### config.mk
export PLATFORM = ihp-sg13g2
export DESIGN_NAME = logic_reducer
export DESIGN_NICKNAME = d
export VERILOG_FILES = /design/src/rtl/logic_reducer_pkg.sv /design/src/rtl/logic_alu.sv /design/src/rtl/logic_reducer.sv
export SDC_FILE = /design/constraint.sdc
export NUM_CORES = 1
export LEC_CHECK = 0
export ABC_AREA = 0
export BUFFER_PORTS_ARGS = -buffer_cell sg13g2_buf_2
export CORE_AREA = 18 18 81 84
export DETAILED_ROUTE_END_ITERATION = 8
export DIE_AREA = 0 0 99 102
export PLACE_DENSITY = 0.73
export SLEW_MARGIN = 20
export SYNTH_ARGS = -nofsm -noshare
export SYNTH_HDL_FRONTEND = slang
export SYNTH_HIERARCHICAL = 1
export SYNTH_SLANG_ARGS = --single-unit
### constraint.sdc
create_clock -name clk -period 2.1 [get_ports clk]
set_clock_uncertainty 0.05 [all_clocks]
set_input_delay 0.315 -clock clk [delete_from_list [all_inputs] [get_ports clk]]
set_output_delay 0.315 -clock clk [all_outputs]
set_load 0.01 [all_outputs]
### src/rtl/logic_reducer_pkg.sv
// Shared types for the logic_reducer slice: operator and FSM state encodings,
// plus the identity element used to seed a fresh reduction group.
package logic_pkg;

  localparam int unsigned MAX_W = 64;

  typedef enum logic [1:0] {
    OP_OR   = 2'd0,
    OP_AND  = 2'd1,
    OP_XOR  = 2'd2,
    OP_PASS = 2'd3
  } op_e;

  typedef enum logic {
    IDLE  = 1'b0,
    ACCUM = 1'b1
  } state_e;

  // Identity at the widest supported width; callers size-cast to their N.
  function automatic logic [MAX_W-1:0] op_identity(op_e op);
    return (op == OP_AND) ? {MAX_W{1'b1}} : {MAX_W{1'b0}};
  endfunction

endpackage

### src/rtl/logic_alu.sv
// Combinational two-operand bitwise operator; PASS forwards x.
module logic_alu
  import logic_pkg::*;
#(
  parameter int N = 4
) (
  input  logic [N-1:0] x,
  input  logic [N-1:0] y,
  input  logic [1:0]   op,
  output logic [N-1:0] z
);

  always_comb begin
    // NOTE: default first so every path assigns z and no latch is inferred.
    z = x;
    case (op_e'(op))
      OP_OR:   z = x | y;
      OP_AND:  z = x & y;
      OP_XOR:  z = x ^ y;
      OP_PASS: z = x;
      default: z = x;
    endcase
  end

endmodule

### src/rtl/logic_reducer.sv
// Registered bitwise logic unit with valid/ready handshakes; optionally folds
// BEATS accepted beats (or fewer, on flush) into one result.
module logic_reducer
  import logic_pkg::*;
#(
  parameter int N     = 4,
  parameter int BEATS = 4
) (
  input  logic         clk,
  input  logic         rst,
  input  logic         in_valid,
  output logic         in_ready,
  input  logic [N-1:0] a,
  input  logic [N-1:0] b,
  input  logic [1:0]   op,
  input  logic         acc_en,
  input  logic         flush,
  output logic         out_valid,
  input  logic         out_ready,
  output logic [N-1:0] q
);

  localparam int CW = $clog2(BEATS + 1);

  state_e        state;
  logic [N-1:0]  acc;
  logic [CW-1:0] cnt;
  logic [1:0]    grp_op;

  logic          can_load;
  logic          accept;
  logic          acc_mode;
  op_e           eff_op;
  logic [N-1:0]  r;
  logic [N-1:0]  acc_base;
  logic [N-1:0]  acc_next;
  logic [CW-1:0] cnt_next;
  logic          last_beat;
  logic          flush_now;
  logic          emit;
  logic [N-1:0]  result;

  assign can_load = !out_valid || out_ready;
  assign in_ready = rst && can_load;
  assign accept   = in_valid && in_ready;

  // An open group is locked to the operator and mode it started with.
  assign eff_op   = op_e'((state == ACCUM) ? grp_op : op);
  assign acc_mode = (state == ACCUM) || acc_en;

  logic_alu #(.N(N)) u_beat (
    .x  (a),
    .y  (b),
    .op (eff_op),
    .z  (r)
  );

  // r is the x operand so PASS keeps the latest a; the other ops commute.
  assign acc_base = (state == IDLE) ? N'(op_identity(eff_op)) : acc;

  logic_alu #(.N(N)) u_fold (
    .x  (r),
    .y  (acc_base),
    .op (eff_op),
    .z  (acc_next)
  );

  assign cnt_next  = cnt + CW'(1);
  assign last_beat = accept && acc_mode && (cnt_next == CW'(BEATS));
  assign flush_now = (state == ACCUM) && flush && can_load;
  assign emit      = (accept && !acc_mode) || last_beat || flush_now;
  assign result    = !acc_mode ? r : (accept ? acc_next : acc);

  // NOTE: non-blocking assignments only, so every register samples pre-edge values.
  always_ff @(posedge clk or negedge rst) begin
    if (!rst) begin
      state     <= IDLE;
      // NOTE: acc is a plain register, not a memory, so it joins the async reset.
      acc       <= '0;
      cnt       <= '0;
      grp_op    <= 2'(OP_OR);
      q         <= '0;
      out_valid <= 1'b0;
    end else begin
      if (emit) begin
        q         <= result;
        out_valid <= 1'b1;
      end else if (out_ready) begin
        out_valid <= 1'b0;
      end

      case (state)
        IDLE: begin
          if (accept && acc_en) begin
            acc    <= acc_next;
            grp_op <= op;
            if (last_beat) begin
              cnt <= '0;
            end else begin
              cnt   <= cnt_next;
              state <= ACCUM;
            end
          end
        end
        ACCUM: begin
          if (accept) begin
            acc <= acc_next;
            cnt <= cnt_next;
          end
          if (last_beat || flush_now) begin
            cnt   <= '0;
            state <= IDLE;
          end
        end
        default: state <= IDLE;
      endcase
    end
  end

endmodule

==> results of run 1 <==
-- synthesized netlist by cell type --
master    number
nand3_1        8
nor2b_1        5
buf_8          1
nor2_1        12
inv_1          8
a21oi_1        1
o21ai_1       19
mux2_1         7
or2_1          1
and2_1         9
a22oi_1        2
or4_1          1
and3_1         3
a221oi_1       6
nand2b_2       1
nand2_1        8
nor2b_2        2
a21o_1         9
nor3_2         3
nand4_1        5
nor3_1         3
buf_2          3
a21oi_2        1
dfrbpq_1      15
-- flip-flops by register name, indices dropped and copies added (netlist names) --
signal / flops
state: 1
acc: 4
q: 4
out_valid: 1
grp_op: 2
cnt: 3
-- worst max-delay path: cells and delay by family (launching register included) --
kind	cells	cell delay, ns
AOI/OAI and AO/OA	4	0.86
DFF	1	0.23
muxes	1	0.10
and+or+nand+nor	3	0.39
-- power breakdown --
part / switching (uW) / internal, uW
registers: 62.9 / 557
clock network: 66.0 / 48.5
logic: 264 / 232
-- cells in the final DEF, fill, tap and decap left out, drive strengths merged --
master	instances
nand2	8
nand3	8
a221oi	6
nand4	5
a21oi	2
dfrbpq	15
nand2b	1
inv	9
and2	9
or2	1
nor3	6
o21ai	19
a21o	9
a22oi	2
mux2	7
nor2	12
buf	36
or4	1
and3	3
nor2b	7
-- routing by layer --
metal | up-vias | track usage
Metal1 | 557 | -
Metal2 | 454 | 0.157
Metal3 | 28 | 0.0799
Metal4 | 0 | 0
Metal5 | - | 0
-- how the worst max path moves through the flow --
stage | start | endpoint | slack (ns) | depth (start not counted)
global placement | op[0] | q[0] | 0.28 | 10
floorplan | state | q[0] | 0.34 | 10
global route | state | q[0] | 0.20 | 8
finish | state | q[0] | 0.34 | 8
detailed placement | op[0] | q[0] | 0.21 | 10
CTS | state | q[0] | 0.37 | 8
-- kinds of logic (layout without fill, tap and decap cells) --
group / after synthesis / after routing / synth area share
flip-flops: 15 / 15 / 0.376
buffers and inverters: 12 / 45 / 0.0483
multiplexers: 7 / 7 / 0.0651
AND/OR/NAND/NOR: 61 / 61 / 0.296
AO/OA/AOI/OAI: 38 / 38 / 0.215
-- per-stage QoR --
stage,area (um^2),cells,utilization,hold slack [ns]
after global placement,2160,160,0.540,0.238
final,2220,166,0.552,0.265
after floorplan,1950,133,-,0.220
after global routing,2220,166,0.552,0.268
after CTS,2220,166,0.552,0.266
after detailed placement,2160,160,0.540,0.249
-- layout make-up --
cell class                 instances  area (um^2)
sequential                        15          735
fill                             231         1790
multi-input combinational        106         1120
clock inverter                     1         5.44
timing repair buffer              31          263
clock buffer                       5         45.4
inverter                           8         43.5
==> results_dict.tcl, run 1 <==
set metrics [dict create \
    status "complete, no violations" \
    wl_metal3_um 1490 \
    die_h_um 102 \
    track_usage 0.0573 \
    hp-start "cnt[2]" \
    post-route-period-util 0.836 \
    ys_types 24 \
    crit_type "flop to flop" \
    synth.area.top_cells "dfrbpq_1, o21ai_1, mux2_1" \
    synth.top_cell.area_share 0.376 \
    vias 1039 \
    clock.fmax_ghz 0.570 \
    maxCapViolCount 0 \
    drive_gt1_frac 0.199 \
    ctsLongestPathBuffers 2 \
    wl_um 3840 \
    drtIter0Drc 56 \
    reg2reg_to "q[0]" \
    drt-metal2-wl_um 2220 \
    grt_pass1_wl_um 6480 \
    synth_area_um2 1950 \
    cts.clk_slew.worst_paths_ns 0.06 \
    cp_max_fo 7 \
    grt.overflow.total 0 \
    min_to "cnt[2]" \
    antenna_cells 0 \
    worst_pin_slew_ns 0.327 \
    synth-seq-cells 15 \
    root_buffer "buf_2" \
    yosys_warnings 5 \
    postCtsHoldBufs 0 \
    grt_pass1_vias 1055 \
    syn_inst 133 \
    hold_depth 1 \
    pre_cts_slack_ns 0.214 \
    insertion_delay_ns 0.19 \
    hold_path_class "flop to flop" \
    io_pins 22 \
    syn-num-nets 149 \
    postCtsSetupBuffers 0 \
    setup-tns-final_ns 0 \
    fin_ws_ns 0.344 \
    drc_errors 0 \
    drv_fanout 0 \
    cpPeakStageDelay_ns 0.29 \
    final_nets 183 \
    ant_nets 0 \
    synth_area_leader_cell "dfrbpq_1" \
    power_uw 1230 \
    start_kind "flop" \
    routabilityCongestion 0.454 \
    r2r_start "state" \
    cp-end-kind "flop" \
    cts.repair.resized 0 \
    layout_min_cycle_time_ns 1.76 \
    vias_per_cell 6.26 \
    cp_data_required_time_ns 2.11 \
    htreeDepth 2 \
    initial_utilization 0.487 \
    wl_metal4_um 132 \
    std_cell_rows 17 \
    max_slew_margin 0.870 \
    p_per_area_nw_per_um2 555 \
    peakVddDrop_mv 4.38 \
    cts-buffers-inserted 5 \
    r2r_cells 8 \
    p_leak_uw 0.122 \
    wl_per_cell_um 23.2 \
    rsz0062_at_grt "no" \
    syn_to_final_growth_pct 13.5 \
    antenna_found_initial 0 \
    ff2ff_setup_slack_ns 0.34 \
    die_area_um2 10100 \
    setup_viol_count_final 0 \
    syn_avg_cell_area_um2 14.7 \
    die_x_um 99 \
    crit_arrival_ns 1.77 \
    hpwl_um 3130 \
    grt_max_degree 9 \
    synth-seq-area-share 0.376 \
    crit_path_top_delay_cell "o21ai_1" \
    n_tap_cell 0 \
    first_pass_iters 4 \
    hold_viol 0 \
    cts_tree "done" \
    coreArea_um2 4010 \
    crit_chain "o21ai_1, nor2b_1, a221oi_1, o21ai_1, a221oi_1, nand4_1, nand3_1, mux2_1" \
    io_buffer_count 21 \
    cts.sinks 15 \
    slew_violations 0 \
    routed.top_layer "Metal4" \
]
(Power assumes the default switching activity.)
==> run 2: changes to the inputs <==
--- a/config.mk
+++ b/config.mk
@@ -7,10 +7,9 @@
 export LEC_CHECK = 0
 export ABC_AREA = 0
 export BUFFER_PORTS_ARGS = -buffer_cell sg13g2_buf_2
-export CORE_AREA = 18 18 81 84
+export CORE_UTILIZATION = 50
 export DETAILED_ROUTE_END_ITERATION = 8
-export DIE_AREA = 0 0 99 102
-export PLACE_DENSITY = 0.73
+export PLACE_DENSITY = 0.76
 export SLEW_MARGIN = 20
 export SYNTH_ARGS = -nofsm -noshare
 export SYNTH_HDL_FRONTEND = slang
==> constraint.sdc (replaced) <==
create_clock -name clk -period 1.6 [get_ports clk]
set_clock_uncertainty 0.05 [all_clocks]
set_input_delay 0.24 -clock clk [delete_from_list [all_inputs] [get_ports clk]]
set_output_delay 0.24 -clock clk [all_outputs]
set_load 0.01 [all_outputs]
==> run 2 against run 1 <==
Power rose by 33%; die area fell by 5.9%; register-to-register slack got worse by 0.28 ns; cell count rose by 5.4%; combinational power rose by 37%; sequential share of layout area fell by 1.0 points; first-iteration DRC count rose by 110%; maximum frequency rose by 14%; critical endpoint unchanged.
==> results_dict.tcl, run 2 (synthesis gave the netlist of run 1 again) <==
set metrics [dict create \
    grt.overflow.total 0 \
    initial_utilization 0.521 \
    cts_tree "done" \
    wl_per_cell_um 21.1 \
    io_buffer_count 21 \
    drt-metal2-wl_um 2020 \
    drive_gt1_frac 0.217 \
    die_area_um2 9500 \
    cp_data_required_time_ns 1.62 \
    hpwl_um 3030 \
    rsz0062_at_grt "yes" \
    first_pass_iters 4 \
    cts-buffers-inserted 5 \
    crit_type "flop to flop" \
    grt_pass1_vias 1038 \
    final_common_cell "buf_2" \
    track_usage 0.0586 \
    cts.clk_slew.worst_paths_ns 0.05 \
    wl_metal4_um 162 \
    cp_max_fo 5 \
    cts.sinks 15 \
    p_per_area_nw_per_um2 714 \
    peakVddDrop_mv 5.74 \
    fin_util 0.612 \
    start_kind "flop" \
    coreArea_um2 3740 \
    grt_pass1_wl_um 6000 \
    vias_per_cell 5.97 \
    maxCapViolCount 0 \
    setup-tns-final_ns 0 \
    layout_min_cycle_time_ns 1.54 \
    n_fill_cell 224 \
    critPathTopFamily "compound AO/OA/AOI/OAI gates" \
    wl_um 3700 \
    power_uw 1640 \
    crit_arrival_ns 1.55 \
    io_pins 22 \
    final_nets 192 \
    p_leak_uw 0.0989 \
    reg_top3 "acc x4, q x4, cnt x3" \
    vias 1045 \
    status "complete, no violations" \
    grt_max_degree 9 \
    hold_viol 0 \
    setup_viol_count_final 0 \
    ant_nets 0 \
    die_x_um 97.5 \
    layout_common_cells "buf_2, o21ai_1, buf_1" \
    ctsLongestPathBuffers 2 \
    crit_chain "mux2_2, nor2b_2, a221oi_1, buf_1, o21ai_1, a221oi_1, nand4_1, nand3_1, mux2_1" \
    drc_errors 0 \
    antenna_found_initial 0 \
    n_tap_cell 0 \
    cpPeakStageDelay_ns 0.22 \
    routabilityCongestion 0.476 \
    antenna_cells 0 \
    crit_path_top_delay_cell "dfrbpq_2" \
    max_slew_margin 0.899 \
    critPathBufInv 1 \
    worst_pin_slew_ns 0.254 \
    wl_metal3_um 1520 \
    hold_path_class "input port to async pin" \
    std_cell_rows 16 \
    cp-end-kind "flop" \
    slew_violations 0 \
    drtIter0Drc 115 \
    htreeDepth 2 \
    crit_top_cell "a221oi_1" \
    drv_fanout 0 \
    clock.fmax_ghz 0.650 \
    root_buffer "buf_2" \
    syn_to_final_growth_pct 17.4 \
    post-route-period-util 0.962 \
    insertion_delay_ns 0.18 \
    die_h_um 97.5 \
]
-- run 2: changes by cell type in the layout (fill, tap and decap cells not counted), sizes merged --
cell	delta
buf	+9
-- run 2: what timing repair did --
item                       CTS  global route
setup buffers                1             3
hold buffers                 0             0
hold endpoints to repair     0             0
pin swaps                    0             6
cloned                       0             0
setup endpoints to repair    1             7
resized for setup            0             5
-- run 2: layout make-up --
type                       count  area, um^2  area share
multi-input combinational    106        1130       0.492
timing repair buffer          40         332       0.145
sequential                    15         737       0.321
clock inverter                 1        5.44     0.00238
clock buffer                   5        45.4      0.0198
inverter                       8        43.5      0.0190
-- run 2: final timing paths --
path                            cells past startpoint  slack (ns)   endpoint   start
min in group clk                                    2        0.22  grp_op[1]   op[1]
worst max register to register                      9        0.06       q[0]   state
max in group asynchronous                           2        1.00  grp_op[0]     rst
worst min register to register                      1        0.26     cnt[2]  cnt[2]
worst max-delay path                                9        0.06       q[0]   state
worst min-delay path                                1        0.21     cnt[0]     rst
-- run 2: power breakdown --
part | switching (uW) | internal, uW
combinational | 350 | 328
clock | 81.4 | 63.5
sequential | 81.2 | 733
total | 512 | 1120
-- run 2: routing by layer --
metal / track usage / vias up / part of all wire
Metal5: 0 / - / 0
Metal4: 0 / 0 / 0.044
Metal3: 0.0886 / 35 / 0.41
Metal2: 0.155 / 435 / 0.55
Metal1: - / 575 / -
-- run 2: through the flow --
stage	cell area (um^2)	instances	setup WS [ns]	hold slack [ns]
5_1_grt	2290	175	-0.0362	0.196
4_1_cts	2260	172	0.0157	0.201
2_1_floorplan	1990	133	-0.107	0.220
3_3_place_gp	2200	165	0.00372	0.240
3_5_place_dp	2200	165	-0.0305	0.243
6_report	2290	175	0.0609	0.214
==> run 3: changes to the inputs <==
--- a/config.mk
+++ b/config.mk
@@ -7,9 +7,10 @@
 export LEC_CHECK = 0
 export ABC_AREA = 0
 export BUFFER_PORTS_ARGS = -buffer_cell sg13g2_buf_2
-export CORE_UTILIZATION = 50
+export CORE_AREA = 18 18 81 84
 export DETAILED_ROUTE_END_ITERATION = 8
-export PLACE_DENSITY = 0.76
+export DIE_AREA = 0 0 99 102
+export PLACE_DENSITY = 0.73
 export SLEW_MARGIN = 20
 export SYNTH_ARGS = -nofsm -noshare
 export SYNTH_HDL_FRONTEND = slang
==> constraint.sdc (replaced) <==
create_clock -name clk -period 1.8 [get_ports clk]
set_clock_uncertainty 0.05 [all_clocks]
set_input_delay 0.27 -clock clk [delete_from_list [all_inputs] [get_ports clk]]
set_output_delay 0.27 -clock clk [all_outputs]
set_load 0.01 [all_outputs]
==> run 3 against run 2 <==
Register-to-register slack gained 0.08 ns; critical path depth grew 1; cell area down 1.3%; maximum frequency down 7.1%; routed wire length increased by 8.6%.
==> results_dict.tcl, run 3 (synthesis gave the netlist of run 1 again) <==
set metrics [dict create \
    status "complete, no violations" \
    peakVddDrop_mv 3.41 \
    hpwl_um 3270 \
    grt_pass1_vias 1034 \
    post-route-period-util 0.920 \
    root_buffer "buf_2" \
    grt_pass1_wl_um 6520 \
    syn_to_final_growth_pct 15.8 \
    vias 1061 \
    fin_ws_ns 0.143 \
    coreArea_um2 4010 \
    dp_cells 162 \
    p_per_area_nw_per_um2 645 \
    drive_gt1_frac 0.198 \
    pre_cts_slack_ns 0.0721 \
    cts.repair.resized 0 \
    drc_errors 0 \
    antenna_cells 0 \
    drv_fanout 0 \
    drtIter0Drc 116 \
    intPower_uw 991 \
    maxCapViolCount 0 \
    r2r_cells 10 \
    start_kind "flop" \
    io_buffer_count 21 \
    wl_um 4020 \
    first_pass_iters 4 \
    power_frac_seq 0.494 \
    ant_nets 0 \
    die_x_um 99 \
    p_sw_frac 0.321 \
    final_common_cell "buf_2" \
    setup_viol_count_final 0 \
    wl_per_cell_um 23.4 \
    p_comb_frac 0.417 \
    initial_utilization 0.487 \
    std_cell_rows 17 \
    cp-end-kind "flop" \
    r2r_start "state" \
    cp_max_fo 7 \
    htreeDepth 2 \
    fin_util 0.564 \
    insertion_delay_ns 0.18 \
    cts.sinks 15 \
    die_h_um 102 \
    crit_type "flop to flop" \
    cts_tree "done" \
    crit_arrival_ns 1.67 \
    min_to "grp_op[0]" \
    clockPowerShare 0.089 \
    p_leak_uw 0.120 \
    reg2reg_to "q[3]" \
    grt_max_degree 9 \
    reg_top3 "acc x4, q x4, cnt x3" \
    switchingPower_uw 467 \
    routabilityCongestion 0.454 \
    cts.clk_slew.worst_paths_ns 0.05 \
    hp-start "op[0]" \
    hold_path_class "input port to flop" \
    layout_common_cells "buf_2, o21ai_1, dfrbpq_1, buf_1, nor2_1" \
    n_tap_cell 0 \
    ff2ff_setup_slack_ns 0.14 \
    track_usage 0.0591 \
    worst_pin_slew_ns 0.285 \
    final_nets 189 \
    antenna_found_initial 0 \
    postCtsHoldBufs 0 \
    layout_min_cycle_time_ns 1.66 \
    layout.cells.non_filler 172 \
    io_pins 22 \
    hold_viol 0 \
    grt.overflow.total 0 \
    slew_violations 0 \
    hold_depth 2 \
    die_area_um2 10100 \
    max_slew_margin 0.886 \
    ctsLongestPathBuffers 2 \
    cp_data_required_time_ns 1.81 \
    vias_per_cell 6.17 \
    clock.fmax_ghz 0.604 \
    cts-buffers-inserted 5 \
]
run 3: changes by cell type in the layout (fill, tap and decap cells not counted), sizes merged:
| cell | delta |
|---|---|
| buf | -3 |
run 3: per-layer routing:
metal | up-vias | global-route usage | wire, um
Metal5 | - | 0 | 0
Metal4 | 0 | 0 | 150
Metal3 | 31 | 0.0814 | 1470
Metal2 | 458 | 0.164 | 2400
Metal1 | 572 | - | -
run 3: worst max-delay path by stage:
stage	to	startpoint	slack (ns)
finish	q[3]	state	0.14
global placement	q[1]	op[1]	0.14
detailed placement	q[3]	op[1]	0.07
global route	q[3]	state	-0.02
CTS	q[3]	state	0.11
floorplan	q[0]	state	0.04
run 3: worst max-delay path: stages (launching register included):
cell and delay (ns):
dfrbpq_1 0.21, mux2_1 0.22, nor2b_1 0.19, a221oi_1 0.10
buf_2 0.11, buf_1 0.09, and2_1 0.08, a221oi_1 0.14
nand4_1 0.17, nand3_1 0.08, mux2_1 0.10
run 3: final cells by class:
cell class	instances	area (um^2)
Fill cell	233	1750
Multi-Input combinational cell	106	1120
Sequential cell	15	735
Timing Repair Buffer	37	308
Clock buffer	5	45.4
Inverter	8	43.5
Clock inverter	1	5.44
run 3: metrics by stage:
step / setup TNS (ns) / cell area [um^2] / total power [uW] / hold WS (ns)
3_3_place_gp: 0 / 2180 / 1290 / 0.240
4_1_cts: 0 / 2230 / 1450 / 0.235
2_1_floorplan: 0 / 1950 / 1150 / 0.220
5_1_grt: -0.0193 / 2260 / 1570 / 0.217
6_report: 0 / 2260 / 1460 / 0.243
3_5_place_dp: 0 / 2180 / 1320 / 0.242
run 3: power by group through the flow:
| stage | registers [uW] | clock network (uW) | logic (uW) |
|---|---|---|---|
| after CTS | 723 | 136 | 593 |
| after global placement | 724 | 0 | 565 |
| after detailed placement | 730 | 0 | 589 |
| after floorplan | 716 | 0 | 431 |
| after global routing | 738 | 152 | 680 |
| final | 721 | 129 | 608 |
run 3: repair_timing:
item / 4_1_cts / 5_1_grt
setup buffers: 0 / 4
endpoints found under the setup margin: 0 / 2
endpoints found under the hold margin: 0 / 0
